--- src/rtl/dbf_pkg.sv ---
// -----------------------------------------------------------------------------
// dbf_pkg
// Shared definitions for the digital beamformer fine-delay / apodization slice:
// parameter defaults, output geometry and the control state enumeration.
// No ports; imported by fine_interp_apod and fine_lut_ram.
// -----------------------------------------------------------------------------
package dbf_pkg;

  localparam int DEF_INPUT_WD  = 14;
  localparam int DEF_FD_OUT_WD = 16;
  localparam int DEF_APO_WD    = 16;
  localparam int DEF_ADDR_WD   = 4;
  localparam int DEF_FRAC_WD   = 8;
  localparam int DEF_ZONE_LEN  = 64;

  // Beamformed output width and the Q1.15 alignment used when apodization
  // is compiled out (unity weight).
  localparam int DBF_WD       = 32;
  localparam int APO_SHIFT    = 15;

  // Number of cycles spent in DRAIN before returning to IDLE.
  localparam int DRAIN_CYCLES = 4;

  typedef enum logic [1:0] {
    IDLE  = 2'd0,
    RUN   = 2'd1,
    DRAIN = 2'd2
  } dbf_state_e;

endpackage

--- src/rtl/fine_lut_ram.sv ---
// -----------------------------------------------------------------------------
// fine_lut_ram
// Focal-zone fine-delay fraction table: one write port, one synchronous
// registered read port. A read and write to the same address in the same
// cycle returns the old contents (read-first). Table contents are not reset.
// Ports:
//   clk    - clock
//   rst    - asynchronous active-high reset (clears the read register only)
//   we     - write enable
//   waddr  - write address
//   wdata  - write data
//   raddr  - read address
//   rdata  - registered read data
// -----------------------------------------------------------------------------
module fine_lut_ram
  import dbf_pkg::*;
#(
  parameter int ADDR_WD = DEF_ADDR_WD,
  parameter int DATA_WD = DEF_FRAC_WD
) (
  input  logic               clk,
  input  logic               rst,
  input  logic               we,
  input  logic [ADDR_WD-1:0] waddr,
  input  logic [DATA_WD-1:0] wdata,
  input  logic [ADDR_WD-1:0] raddr,
  output logic [DATA_WD-1:0] rdata
);

  logic [DATA_WD-1:0] mem [0:(1<<ADDR_WD)-1];

  always_ff @(posedge clk) begin
    if (we) begin
      mem[waddr] <= wdata;
    end
  end

  // Non-blocking read of the same array gives read-first behaviour.
  always_ff @(posedge clk or posedge rst) begin
    if (rst) begin
      rdata <= '0;
    end else begin
      rdata <= mem[raddr];
    end
  end

endmodule

--- src/rtl/fine_interp_apod.sv ---
// -----------------------------------------------------------------------------
// fine_interp_apod
// Fine-delay linear interpolator with per-focal-zone fraction and optional
// apodization weighting for one receive channel.
//   fine_dout = (x[n] <<< (FD_OUT_WD-INPUT_WD))
//             + (((x[n-1]-x[n]) * f) >>> (FRAC_WD-(FD_OUT_WD-INPUT_WD)))
// f comes from a zone-indexed LUT; the zone advances every ZONE_LEN accepted
// samples. fine_dout appears 3 cycles after acceptance, dbf_dout one later.
// Build option: define FINE_APOD_EN to multiply fine_dout by apo_din;
// otherwise dbf_dout is fine_dout scaled by unity Q1.15 and apo_din is unused.
// Ports:
//   clk, rst_n        - clock; asynchronous reset, active-HIGH despite name
//   start, tx_en      - receive window; transmit active (blocks input)
//   fine_din(_valid)  - signed coarse-delayed sample
//   lut_addr/we/wdata - fraction table write port (honoured in IDLE only)
//   apo_din           - signed Q1.15 apodization weight
//   fine_dout(_valid) - interpolated sample
//   dbf_dout(_valid)  - weighted sample
// -----------------------------------------------------------------------------
module fine_interp_apod
  import dbf_pkg::*;
#(
  parameter int INPUT_WD  = DEF_INPUT_WD,
  parameter int FD_OUT_WD = DEF_FD_OUT_WD,
  parameter int APO_WD    = DEF_APO_WD,
  parameter int ADDR_WD   = DEF_ADDR_WD,
  parameter int FRAC_WD   = DEF_FRAC_WD,
  parameter int ZONE_LEN  = DEF_ZONE_LEN
) (
  input  logic                        clk,
  input  logic                        rst_n,
  input  logic                        start,
  input  logic                        tx_en,
  input  logic signed [INPUT_WD-1:0]  fine_din,
  input  logic                        fine_din_valid,
  input  logic [ADDR_WD-1:0]          lut_addr,
  input  logic                        lut_we,
  input  logic [FRAC_WD-1:0]          lut_wdata,
  input  logic signed [APO_WD-1:0]    apo_din,
  output logic signed [FD_OUT_WD-1:0] fine_dout,
  output logic                        fine_dout_valid,
  output logic signed [DBF_WD-1:0]    dbf_dout,
  output logic                        dbf_dout_valid
);

  localparam int NUM_ZONES = 1 << ADDR_WD;
  localparam int UP_SH     = FD_OUT_WD - INPUT_WD;
  localparam int DN_SH     = FRAC_WD - UP_SH;
  localparam int DIFF_WD   = INPUT_WD + 1;
  localparam int PROD_WD   = DIFF_WD + FRAC_WD + 1;
  localparam int SUM_WD    = ((PROD_WD > FD_OUT_WD) ? PROD_WD : FD_OUT_WD) + 1;
  localparam int CNT_WD    = (ZONE_LEN > 1) ? $clog2(ZONE_LEN) : 1;

  dbf_state_e state_q, state_d;
  logic [1:0] drain_cnt;

  logic accept, lut_wr_en, run_clear;

  logic [CNT_WD-1:0]         samp_cnt;
  logic [ADDR_WD-1:0]        zone_cnt;
  logic signed [INPUT_WD-1:0] hist;

  logic [FRAC_WD-1:0]         frac_s1;
  logic signed [INPUT_WD-1:0] x_s1, xp_s1;
  logic                       v_s1;

  logic signed [DIFF_WD-1:0]  diff;
  logic signed [FRAC_WD:0]    frac_sx;
  logic signed [PROD_WD-1:0]  prod;

  logic signed [PROD_WD-1:0]  prod_s2;
  logic signed [INPUT_WD-1:0] x_s2;
  logic                       v_s2;

  logic signed [FD_OUT_WD-1:0] sum_s3;
  logic                        v_s3;

  logic signed [DBF_WD-1:0] dbf_next;

  // ---------------- control FSM ----------------
  always_ff @(posedge clk or posedge rst_n) begin
    if (rst_n) begin
      state_q <= IDLE;
    end else begin
      state_q <= state_d;
    end
  end

  always_comb begin
    state_d = state_q;
    case (state_q)
      IDLE:    if (start) state_d = RUN;
      RUN:     if (!start) state_d = DRAIN;
      DRAIN: begin
        if (start) begin
          state_d = RUN;
        end else if (drain_cnt == 2'(DRAIN_CYCLES - 1)) begin
          state_d = IDLE;
        end
      end
      default: state_d = IDLE;
    endcase
  end

  always_comb begin
    accept    = fine_din_valid && !tx_en && (state_q == RUN);
    lut_wr_en = lut_we && (state_q == IDLE);
    run_clear = start && (state_q == IDLE);
  end

  // Counts cycles spent in DRAIN; the pipeline keeps flowing meanwhile, so
  // samples accepted before start dropped still reach the outputs.
  always_ff @(posedge clk or posedge rst_n) begin
    if (rst_n) begin
      drain_cnt <= '0;
    end else if (state_q == DRAIN) begin
      drain_cnt <= drain_cnt + 2'd1;
    end else begin
      drain_cnt <= '0;
    end
  end

  // ---------------- zone tracking and sample history ----------------
  always_ff @(posedge clk or posedge rst_n) begin
    if (rst_n) begin
      samp_cnt <= '0;
      zone_cnt <= '0;
      hist     <= '0;
    end else if (run_clear) begin
      samp_cnt <= '0;
      zone_cnt <= '0;
      hist     <= '0;
    end else if (accept) begin
      hist <= fine_din;
      if (samp_cnt == CNT_WD'(ZONE_LEN - 1)) begin
        samp_cnt <= '0;
        if (zone_cnt != ADDR_WD'(NUM_ZONES - 1)) begin
          zone_cnt <= zone_cnt + 1'b1;
        end
      end else begin
        samp_cnt <= samp_cnt + 1'b1;
      end
    end
  end

  // Read address is the zone of the sample being accepted, so the fraction
  // lands in stage 1 alongside that sample.
  fine_lut_ram #(
    .ADDR_WD (ADDR_WD),
    .DATA_WD (FRAC_WD)
  ) u_lut (
    .clk   (clk),
    .rst   (rst_n),
    .we    (lut_wr_en),
    .waddr (lut_addr),
    .wdata (lut_wdata),
    .raddr (zone_cnt),
    .rdata (frac_s1)
  );

  // ---------------- interpolation pipeline ----------------
  always_ff @(posedge clk or posedge rst_n) begin
    if (rst_n) begin
      x_s1  <= '0;
      xp_s1 <= '0;
      v_s1  <= 1'b0;
    end else begin
      x_s1  <= fine_din;
      xp_s1 <= hist;
      v_s1  <= accept;
    end
  end

  always_comb begin
    diff    = {xp_s1[INPUT_WD-1], xp_s1} - {x_s1[INPUT_WD-1], x_s1};
    frac_sx = {1'b0, frac_s1};
    prod    = diff * frac_sx;
  end

  always_ff @(posedge clk or posedge rst_n) begin
    if (rst_n) begin
      prod_s2 <= '0;
      x_s2    <= '0;
      v_s2    <= 1'b0;
    end else begin
      prod_s2 <= prod;
      x_s2    <= x_s1;
      v_s2    <= v_s1;
    end
  end

  // Arithmetic right shift floors; the sum is formed wide then truncated.
  always_ff @(posedge clk or posedge rst_n) begin
    if (rst_n) begin
      sum_s3 <= '0;
      v_s3   <= 1'b0;
    end else begin
      sum_s3 <= FD_OUT_WD'((SUM_WD'(x_s2) <<< UP_SH) + SUM_WD'(prod_s2 >>> DN_SH));
      v_s3   <= v_s2;
    end
  end

  always_ff @(posedge clk or posedge rst_n) begin
    if (rst_n) begin
      fine_dout       <= '0;
      fine_dout_valid <= 1'b0;
    end else begin
      fine_dout       <= v_s3 ? sum_s3 : '0;
      fine_dout_valid <= v_s3;
    end
  end

  // ---------------- apodization ----------------
`ifdef FINE_APOD_EN
  logic signed [FD_OUT_WD+APO_WD-1:0] apo_prod;
  always_comb begin
    apo_prod = fine_dout * apo_din;
    dbf_next = DBF_WD'(apo_prod);
  end
`else
  logic unused_apo;
  assign unused_apo = ^apo_din;
  always_comb begin
    dbf_next = DBF_WD'(fine_dout) <<< APO_SHIFT;
  end
`endif

  always_ff @(posedge clk or posedge rst_n) begin
    if (rst_n) begin
      dbf_dout       <= '0;
      dbf_dout_valid <= 1'b0;
    end else begin
      dbf_dout       <= fine_dout_valid ? dbf_next : '0;
      dbf_dout_valid <= fine_dout_valid;
    end
  end

endmodule
--- config.mk ---
export PLATFORM = ihp-sg13g2
export DESIGN_NAME = fine_interp_apod
export DESIGN_NICKNAME = d
export VERILOG_FILES = /design/src/rtl/dbf_pkg.sv /design/src/rtl/fine_lut_ram.sv /design/src/rtl/fine_interp_apod.sv
export SDC_FILE = /design/constraint.sdc
export NUM_CORES = 1
export LEC_CHECK = 0
export BUFFER_PORTS_ARGS = -buffer_cell sg13g2_buf_2
export CAP_MARGIN = 5
export CORE_MARGIN = 25
export CORE_UTILIZATION = 35
export DETAILED_ROUTE_END_ITERATION = 8
export GPL_TIMING_DRIVEN = 0
export SYNTH_ARGS = -nofsm -noshare
export SYNTH_HDL_FRONTEND = slang
export SYNTH_SLANG_ARGS = --single-unit
--- constraint.sdc ---
create_clock -name clk -period 8.51 [get_ports clk]
set_input_delay 0.4255 -clock clk [delete_from_list [all_inputs] [get_ports clk]]
set_output_delay 0.4255 -clock clk [all_outputs]
set_load 0.01 [all_outputs]
==> impl_metrics.json, run 1 <==
{
  "status": "complete, no violations",
  "drive_gt1_share_pct": 7.65,
  "critPathMaxStageDelay_ps": 320,
  "ys_seq_area_share_pct": 36.1,
  "fin_crit_sh_pct": 61.3,
  "io-pin-count": 98,
  "grt-ovfl-total": 0,
  "final_net_count": 2933,
  "hold_viol": 0,
  "grt_max_degree": 9,
  "worstHoldEndpoint": "x_s2[13]",
  "final_max_slew_viol_count": 0,
  "fin_skew_ps": 15.2,
  "route.detailed.drc": 0,
  "place_congestion": 0.498,
  "drt-metal2-wl_mm": 41.0,
  "postCtsHoldBufs": 0,
  "min_period_ps": 5220,
  "postRouteAntennaNets": 0,
  "placed_cells": 2839,
  "power_leakage_nw": 4210,
  "pre_cts_ws_ps": 3350,
  "power_density_nw_per_um2": 128,
  "p_int_w": 0.00380,
  "die_w_um": 377,
  "synth_area_um2": 37400,
  "n_tap_cell": 0,
  "critical_path_class": "register to register",
  "tightest_slew_ps": 529,
  "required_ps": 8660,
  "yosys_warnings": 1,
  "grtUsageTotal_pct": 7.34,
  "min_from": "x_s1[13]",
  "root_buffer": "buf_16",
  "synth_seq_cells": 275,
  "min_path_type": "register to register",
  "io_buffers": 54,
  "critPathTopFamily": "compound AO/OA/AOI/OAI gates",
  "fin_tns_setup_ps": 0,
  "drt_iter0_drc": 1286,
  "vias": 18500,
  "fillCellCount": 6636,
  "grt_pass1_wl_mm": 124,
  "dr.pass1.iters": 5,
  "synthCells": 2512,
  "worstPathArrival_ps": 5360,
  "reg2reg_setup_slack_ps": 3290,
  "htree_levels": 3,
  "rr_startpoint": "x_s1[3]",
  "clk-insertion-delay-late_ps": 290,
  "setup_ws_ps": 3290,
  "r2r-end": "prod_s2[20]",
  "cp_common_cell": "a221oi_1",
  "drv_fanout": 0,
  "die-area_um2": 142000,
  "rsz0062_at_grt": "no",
  "seq_power_share_pct": 40.1,
  "cp_slowest_cell": "xnor2_1",
  "finalSetupViolCount": 0,
  "worstRegToRegCells": 35,
  "clk_pin_slew_ps": 30,
  "std_cell_rows": 86,
  "diodes": 0,
  "p_sw_w": 0.00160,
  "wire_per_inst_um": 28.3,
  "numCtsBuffers": 44,
  "viasPerCell": 6.40,
  "fmax_ghz": 0.192,
  "start_util_pct": 35.3,
  "post-dp-hpwl_mm": 65.0,
  "wl_metal3_mm": 35.8,
  "dieHeight_um": 377,
  "cts_sinks": 275,
  "clock_path_buffers": 3,
  "cp.buffers_inverters": 12,
  "maxCapViolCount": 0,
  "core_um2": 106000,
  "grt_pass1_vias": 18100,
  "cts_setup_buffers": 0,
  "power_frac_clock_pct": 23.6,
  "totalWireLength_mm": 81.9,
  "critical_path.startpoint_type": "register",
  "endpoint_kind": "register",
  "syn_to_final_growth_pct": 12.7,
  "tritoncts": "done",
  "comb_power_share_pct": 36.3,
  "whs_path_depth": 0,
  "ys.flop_type": "dfrbpq_1",
  "antenna_found_initial": 0,
  "final_cells": 2889,
  "relSlewSlack_pct": 78.9,
  "swShare_pct": 29.6,
  "worst_ir_drop_vdd_mv": 3.37,
  "syn_area_per_cell_um2": 14.9,
  "cts.repair.resized": 0,
  "dr_wl_metal4_mm": 4.97,
  "power_w": 0.00540,
  "cp_max_fo": 8,
  "synth_cell_types": 43
}
-- synthesized netlist by cell type (3+ instances only) --
| library cell | count | area [um2] |
|---|---|---|
| nand3_1 | 92 | 835 |
| nand2_1 | 229 | 1660 |
| inv_1 | 66 | 359 |
| dfrbpq_1 | 275 | 13500 |
| nor4_1 | 30 | 327 |
| buf_4 | 29 | 421 |
| mux4_1 | 24 | 914 |
| buf_16 | 7 | 318 |
| nor2b_2 | 3 | 38.1 |
| a21oi_1 | 151 | 1370 |
| nor2_1 | 181 | 1310 |
| or3_1 | 17 | 216 |
| xnor2_1 | 149 | 2160 |
| a221oi_1 | 46 | 668 |
| and3_1 | 15 | 191 |
| and2_1 | 65 | 590 |
| buf_1 | 235 | 1710 |
| nand4_1 | 46 | 501 |
| or4_1 | 17 | 247 |
| o21ai_1 | 211 | 1910 |
| nor3_2 | 7 | 114 |
| a21o_1 | 52 | 660 |
| xor2_1 | 60 | 871 |
| a22oi_1 | 63 | 683 |
| and3_2 | 5 | 63.5 |
| and4_1 | 17 | 247 |
| nand3b_1 | 14 | 178 |
| nor3_1 | 71 | 644 |
| mux2_1 | 150 | 2720 |
| nor2b_1 | 38 | 345 |
| buf_2 | 39 | 354 |
| or2_1 | 26 | 236 |
| nand2b_1 | 53 | 481 |
| buf_8 | 11 | 259 |
| nor4_2 | 6 | 131 |
-- power by group through the flow --
stage | registers, W | clock network (W) | logic [W]
floorplan | 0.00216 | 0 | 0.00155
global placement | 0.00218 | 0 | 0.00187
detailed placement | 0.00218 | 0 | 0.00194
CTS | 0.00217 | 0.00129 | 0.00195
global route | 0.00218 | 0.00133 | 0.00216
finish | 0.00216 | 0.00128 | 0.00196
-- kinds of logic after synthesis --
family	after synthesis	share of synthesized area, %
mux	174	9.74
buf+inv	389	9.21
flops	275	36.1
simple gates	937	22.5
other cells	2	0.0389
xor+xnor	209	8.12
compound gates	526	14.3
-- cell type report --
type / count / area [um2] / area share [%]
buffer: 321 / 3060 / 7.26
sequential: 275 / 13500 / 32.0
timing repair buffer: 186 / 1450 / 3.44
inverter: 68 / 381 / 0.905
clock buffer: 50 / 2270 / 5.39
tie: 143 / 1040 / 2.47
multi-input combinational: 1846 / 20400 / 48.5
-- placed cells by master, fill, tap and decap left out, drive strengths merged --
cell type  netlist  routed
nand3           92      92
or2             26      26
a21o            53      53
or4             17      17
mux2           150     150
nand2b          54      54
xnor2          149     149
inv             68      68
tiehi            1     128
xor2            60      60
tielo            1      15
nor2b           41      41
and2            65      65
nor3            78      78
and3            20      20
nand3b          14      14
a221oi          46      46
nand2          231     231
buf            321     557
nand4           46      46
nor2           183     183
and4            17      17
mux4            24      24
nor4            36      36
dfrbpq         275     275
o21ai          211     211
or3             17      17
a21oi          153     153
a22oi           63      63
-- metal layers --
layer / global-route usage (%) / up-vias / share of wire (%)
Metal5: 0 / - / 0.054
Metal3: 11.7 / 610 / 44
Metal2: 17.9 / 8373 / 50
Metal1: - / 9491 / -
Metal4: 0.422 / 12 / 6.1
-- metrics by stage --
step	hold slack [ps]	utilization (%)	cell area (um2)
4_1_cts	183	39.7	42100
3_3_place_gp	185	36.7	38900
2_1_floorplan	184	-	38400
6_report	188	39.7	42100
3_5_place_dp	185	37.6	39800
5_1_grt	172	39.7	42100
-- registers in the layout, summed over array words and instances, names as in the netlist --
| register | flops |
|---|---|
| x_s1 | 14 |
| state_q | 2 |
| dbf_dout_valid | 1 |
| zone_cnt | 4 |
| x_s2 | 14 |
| fine_dout | 16 |
| u_lut.rdata | 8 |
| v_s2 | 1 |
| u_lut.mem | 128 |
| sum_s3 | 16 |
| samp_cnt | 6 |
| fine_dout_valid | 1 |
| dbf_dout | 16 |
| hist | 14 |
| v_s1 | 1 |
| v_s3 | 1 |
| prod_s2 | 16 |
| drain_cnt | 2 |
| xp_s1 | 14 |
-- worst max path at each step --
stage / startpoint / to / cells after the start
finish: x_s1[3] / prod_s2[20] / 35
global route: xp_s1[2] / prod_s2[20] / 36
CTS: xp_s1[2] / prod_s2[20] / 36
detailed placement: xp_s1[2] / prod_s2[20] / 36
global placement: x_s1[0] / prod_s2[20] / 35
floorplan: xp_s1[0] / prod_s2[20] / 36
No activity file was read; power rests on OpenSTA's default activity.
==> run 2: changes to the inputs <==
==> constraint.sdc (replaced) <==
create_clock -name clk -period 4.2 [get_ports clk]
set_input_delay 0.21 -clock clk [delete_from_list [all_inputs] [get_ports clk]]
set_output_delay 0.21 -clock clk [all_outputs]
set_load 0.01 [all_outputs]
==> impl_metrics.json, run 2 (synthesis results as in run 1) <==
{
  "io_buffers": 54,
  "fillCellCount": 6556,
  "finalSetupViolCount": 8,
  "r2r-end": "prod_s2[19]",
  "post-dp-hpwl_mm": 64.9,
  "fin_crit_sh_pct": 107,
  "cp_max_fo": 8,
  "critPathMaxStageDelay_ps": 260,
  "die-area_um2": 142000,
  "mostFrequentLayoutCells": "477 x buf_1, 266 x dfrbpq_1, 225 x nand2_1",
  "fmax_ghz": 0.222,
  "reg2reg_setup_slack_ps": -300,
  "critical_path.startpoint_type": "register",
  "critical_path_class": "register to register",
  "worstPathArrival_ps": 4650,
  "endpoint_kind": "register",
  "grt_max_degree": 9,
  "start_util_pct": 35.3,
  "die_w_um": 377,
  "grt_pass1_wl_mm": 127,
  "worst_ir_drop_vdd_mv": 8.29,
  "clk_pin_slew_ps": 30,
  "hold_viol": 0,
  "grt_pass1_vias": 18700,
  "drt_iter0_drc": 1287,
  "pre_cts_ws_ps": -873,
  "fin_skew_ps": 15.6,
  "grtUsageTotal_pct": 7.52,
  "postLayoutCoreUtil_pct": 41.7,
  "dr.pass1.iters": 4,
  "placed_area_um2": 39800,
  "dieHeight_um": 377,
  "cts_sinks": 275,
  "n_tap_cell": 0,
  "syn_to_final_growth_pct": 18.4,
  "root_buffer": "buf_16",
  "whs_path_depth": 1,
  "min_period_ps": 4500,
  "postRouteAntennaNets": 0,
  "largest_register_ffs": 128,
  "required_ps": 4360,
  "tritoncts": "done",
  "relSlewSlack_pct": 80.9,
  "place_congestion": 0.499,
  "min_path_type": "input pin to register",
  "final_max_slew_viol_count": 0,
  "final_net_count": 3120,
  "power_leakage_nw": 4110,
  "fin_tns_setup_ps": -1490,
  "final_common_cell": "buf_1",
  "regMostFlops": "u_lut.mem",
  "numCtsBuffers": 44,
  "violations": "negative setup slack",
  "maxCapViolCount": 0,
  "antenna_found_initial": 1,
  "clk-insertion-delay-late_ps": 280,
  "cp_slowest_cell": "a221oi_1",
  "tightest_slew_ps": 478,
  "drive_gt1_share_pct": 11.2,
  "drv_fanout": 0,
  "clock_path_buffers": 3,
  "route.detailed.drc": 0,
  "grt-ovfl-total": 0,
  "status": "finished with violations",
  "std_cell_rows": 86,
  "wire_per_inst_um": 27.7,
  "viasPerCell": 6.32,
  "totalWireLength_mm": 85.2,
  "vias": 19500,
  "core_um2": 106000,
  "fin_area_um2": 44200,
  "worstHoldEndpoint": "x_s1[3]",
  "setup_ws_ps": -297,
  "min_from": "fine_din[3]",
  "rr_startpoint": "x_s1[0]",
  "io-pin-count": 98,
  "htree_levels": 3,
  "worstRegToRegCells": 37,
  "cp_common_cell": "buf_2",
  "power_density_nw_per_um2": 260,
  "rsz0062_at_grt": "yes"
}
[run 2: power breakdown]
part | switching, W | internal (W) | total, W
sequential | 0.000148 | 0.00424 | 0.00439
clock | 0.000851 | 0.00173 | 0.00258
combinational | 0.00244 | 0.00209 | 0.00452
total | 0.00344 | 0.00805 | 0.0115
[run 2: area by class of cell]
| cell class | instances | area, um2 | area share [%] |
|---|---|---|---|
| diodes | 2 | 10.9 | 0.0246 |
| plain buffers | 306 | 2920 | 6.61 |
| repair buffers | 388 | 3420 | 7.73 |
| clock buffers | 50 | 2270 | 5.13 |
| inverters | 68 | 385 | 0.870 |
| multi-input cells | 1846 | 20700 | 46.8 |
| flip-flops and latches | 275 | 13500 | 30.5 |
| tie cells | 143 | 1040 | 2.35 |
[run 2: what timing repair did]
item,4_1_cts,5_1_grt
setup buffers,119,81
endpoints found under the setup margin,8,9
hold buffers,7,2
resized for setup,100,47
endpoints found under the hold margin,7,2
pin swaps,87,84
[run 2: worst max path at each step]
stage / from / end / slack [ps] / cells past startpoint
final: x_s1[0] / prod_s2[19] / -300 / 37
after detailed placement: xp_s1[2] / prod_s2[20] / -870 / 35
after global routing: xp_s1[0] / prod_s2[19] / -560 / 38
after floorplan: xp_s1[0] / prod_s2[20] / -40 / 36
after CTS: xp_s1[0] / prod_s2[20] / -210 / 36
after global placement: x_s1[0] / prod_s2[20] / -670 / 35
[run 2: routing by layer]
| metal | wire, um | track usage, % |
|---|---|---|
| Metal2 | 42500 | 18.5 |
| Metal3 | 36400 | 11.7 |
| Metal4 | 6280 | 0.523 |
| Metal5 | 67 | 0 |
[run 2: per-stage QoR]
step,std cells,hold slack [ps],power (W)
global placement,2707,184,0.00821
floorplan,2653,184,0.00753
CTS,3009,0.706,0.0113
finish,3078,49.6,0.0115
global route,3076,10.3,0.0121
detailed placement,2841,185,0.00835
[run 2: critical path: cells and delay by family (launching register included)]
kind	cells	cell delay [ps]
DFF	1	220
AOI/OAI and AO/OA	9	1090
buffers and inverters	13	1200
and+or+nand+nor	11	1340
xor gates and xnor gates	4	500
==> run 3: changes to the inputs <==
--- a/config.mk
+++ b/config.mk
@@ -5,12 +5,14 @@
 export SDC_FILE = /design/constraint.sdc
 export NUM_CORES = 1
 export LEC_CHECK = 0
-export BUFFER_PORTS_ARGS = -buffer_cell sg13g2_buf_2
+export BUFFER_PORTS_ARGS = -buffer_cell sg13g2_buf_4
 export CAP_MARGIN = 5
 export CORE_MARGIN = 25
 export CORE_UTILIZATION = 35
 export DETAILED_ROUTE_END_ITERATION = 8
 export GPL_TIMING_DRIVEN = 0
+export SETUP_SLACK_MARGIN = 0.1
 export SYNTH_ARGS = -nofsm -noshare
 export SYNTH_HDL_FRONTEND = slang
+export SYNTH_HIERARCHICAL = 1
 export SYNTH_SLANG_ARGS = --single-unit
==> impl_metrics.json, run 3 <==
{
  "status": "finished with violations",
  "violations": "negative setup slack",
  "synth_cell_types": 40,
  "cp_slowest_cell": "nor4_2",
  "place_congestion": 0.493,
  "synth_comb_area_leader": "simple AND/OR/NAND/NOR gates",
  "ys.flop_type": "dfrbpq_1",
  "fin_crit_sh_pct": 112,
  "grt_pass1_vias": 16900,
  "tritoncts": "done",
  "tightest_slew_ps": 439,
  "finalSetupViolCount": 7,
  "min_path_type": "input pin to register",
  "wire_per_inst_um": 27.4,
  "power_density_nw_per_um2": 275,
  "std_cell_rows": 82,
  "grt_pass1_wl_mm": 114,
  "yosys_warnings": 4,
  "root_buffer": "buf_16",
  "cts_sinks": 275,
  "synth_top_area_share_pct": 38.8,
  "synth-simple-area-share_pct": 20.2,
  "syn_area_per_cell_um2": 15.5,
  "grt_max_degree": 9,
  "final_common_cell": "buf_1",
  "die-area_um2": 133000,
  "synth_top_area_cell": "dfrbpq_1",
  "drt_iter0_drc": 1063,
  "route.detailed.drc": 0,
  "critPathMaxStageDelay_ps": 230,
  "postRouteAntennaNets": 0,
  "r2r-end": "prod_s2[21]",
  "rsz0062_at_grt": "yes",
  "syn_to_final_growth_pct": 17.7,
  "required_ps": 4350,
  "ys_seq_area_share_pct": 38.8,
  "grtUsageTotal_pct": 7.12,
  "worstHoldEndpoint": "x_s1[4]",
  "post-dp-hpwl_mm": 58.0,
  "io_buffers": 55,
  "io-pin-count": 98,
  "cp.buffers_inverters": 10,
  "drive_gt1_share_pct": 10.0,
  "maxCapViolCount": 0,
  "worst_ir_drop_vdd_mv": 10.0,
  "totalWireLength_mm": 74.0,
  "synth_area_um2": 34700,
  "relSlewSlack_pct": 82.5,
  "synth_seq_cells": 275,
  "synth_mux_area_share_pct": 11.2,
  "synth_xor_area_share_pct": 8.11,
  "min_from": "fine_din[4]",
  "final_max_slew_viol_count": 0,
  "pre_cts_ws_ps": -1270,
  "n_tap_cell": 0,
  "worstPathArrival_ps": 4860,
  "clock_path_buffers": 3,
  "yosysMostFrequentCell": "dfrbpq_1",
  "clk_pin_slew_ps": 30,
  "numCtsBuffers": 44,
  "setup_ws_ps": -508,
  "vias": 16900,
  "power_leakage_nw": 3770,
  "synth_area_leaders": "dfrbpq_1 39%, mux2_1 6.7%, xnor2_1 5.6%",
  "min_period_ps": 4710,
  "endpoint_kind": "register",
  "htree_levels": 3,
  "antenna_found_initial": 0,
  "power_w": 0.0112,
  "start_util_pct": 35.6,
  "cp_max_fo": 8,
  "die_w_um": 365,
  "hold_viol": 0,
  "reg2reg_setup_slack_ps": -510,
  "whs_path_depth": 1,
  "viasPerCell": 6.25,
  "critical_path.startpoint_type": "register",
  "mostFrequentLayoutCells": "366 x buf_1, 273 x dfrbpq_1, 190 x nand2_1",
  "drv_fanout": 0,
  "clk-insertion-delay-late_ps": 280,
  "worstRegToRegCells": 36,
  "regMostFlops": "u_lut/mem",
  "dieHeight_um": 365,
  "largest_register_ffs": 128,
  "ys_top_cells_by_count": "275 x dfrbpq_1, 199 x buf_1, 195 x nand2_1",
  "dr.pass1.iters": 5,
  "grt-ovfl-total": 0,
  "critical_path_class": "register to register",
  "fmax_ghz": 0.212,
  "synth_compound_area_share_pct": 13.2,
  "core_um2": 97500,
  "cp_common_cell": "buf_8",
  "rr_startpoint": "x_s1[0]",
  "synthCells": 2239,
  "diodes": 0,
  "fin_skew_ps": 9.33,
  "final_net_count": 2748,
  "critPathTopFamily": "compound AO/OA/AOI/OAI gates"
}
==> run 3: changes by cell type after synthesis, sizes merged, moves of 19 or more <==
cell   previous run  this run
buf             321       270
and2             65        84
o21ai           211       169
a21oi           153       125
nand2           231       196
nor2            183       152
nor3             78        48
nand3            92        50
==> run 3: worst max-delay path by stage <==
stage                             end  depth (start not counted)    start  slack, ps
after floorplan           prod_s2[21]                         34  x_s1[0]        100
after global placement    prod_s2[21]                         32  x_s1[0]       -680
after detailed placement  prod_s2[21]                         35  x_s1[0]      -1270
after CTS                 prod_s2[21]                         41  x_s1[0]       -420
after global routing      prod_s2[21]                         37  x_s1[0]       -960
final                     prod_s2[21]                         36  x_s1[0]       -510
==> run 3: cells by family after synthesis <==
family	after synthesis
AO/OA/AOI/OAI	451
XOR/XNOR	194
buffers and inverters	351
flip-flops	275
multiplexers	177
other	2
AND/OR/NAND/NOR	789
==> run 3: timing repair <==
item                       in CTS  in global routing
setup endpoints to repair      10                 10
pin swaps                      75                 36
gates resized for setup        63                  9
setup buffers                  88                 13
hold buffers                   11                  1
hold endpoints to repair       11                  1
==> run 3: report_power, final <==
part | internal, W | total [W] | switching [W]
Sequential | 0.00426 | 0.00442 | 0.000156
Clock | 0.00173 | 0.00254 | 0.000809
Combinational | 0.00195 | 0.00427 | 0.00233
Total | 0.00794 | 0.0112 | 0.00329
==> run 3: per-stage QoR <==
stage | area [um2] | hold WS, ps | setup TNS (ps) | util [%] | std cells
after floorplan | 35700 | 184 | 0 | - | 2380
after global placement | 36500 | 186 | -2180 | 37.5 | 2435
after detailed placement | 37300 | 186 | -6580 | 38.3 | 2541
after CTS | 40700 | 2.99 | -1650 | 41.8 | 2690
after global routing | 40800 | 1.86 | -5750 | 41.9 | 2704
final | 40800 | 45.6 | -2230 | 41.9 | 2704
==> run 3: layer usage <==
metal	part of all wire, %	vias up	wire, um	track usage [%]
Metal1	-	8673	-	-
Metal2	53	7643	39200	18.2
Metal3	41	592	30500	10.7
Metal4	5.8	4	4300	0.297
Metal5	0.073	-	54	0
==> run 3: final cells by class <==
type / instances / area (um2)
Buffer: 270 / 2550
Clock buffer: 50 / 2270
Fill cell: 5961 / 56600
Inverter: 81 / 443
Multi-Input combinational cell: 1611 / 18400
Sequential cell: 275 / 13500
Tie cell: 143 / 1040
Timing Repair Buffer: 274 / 2660
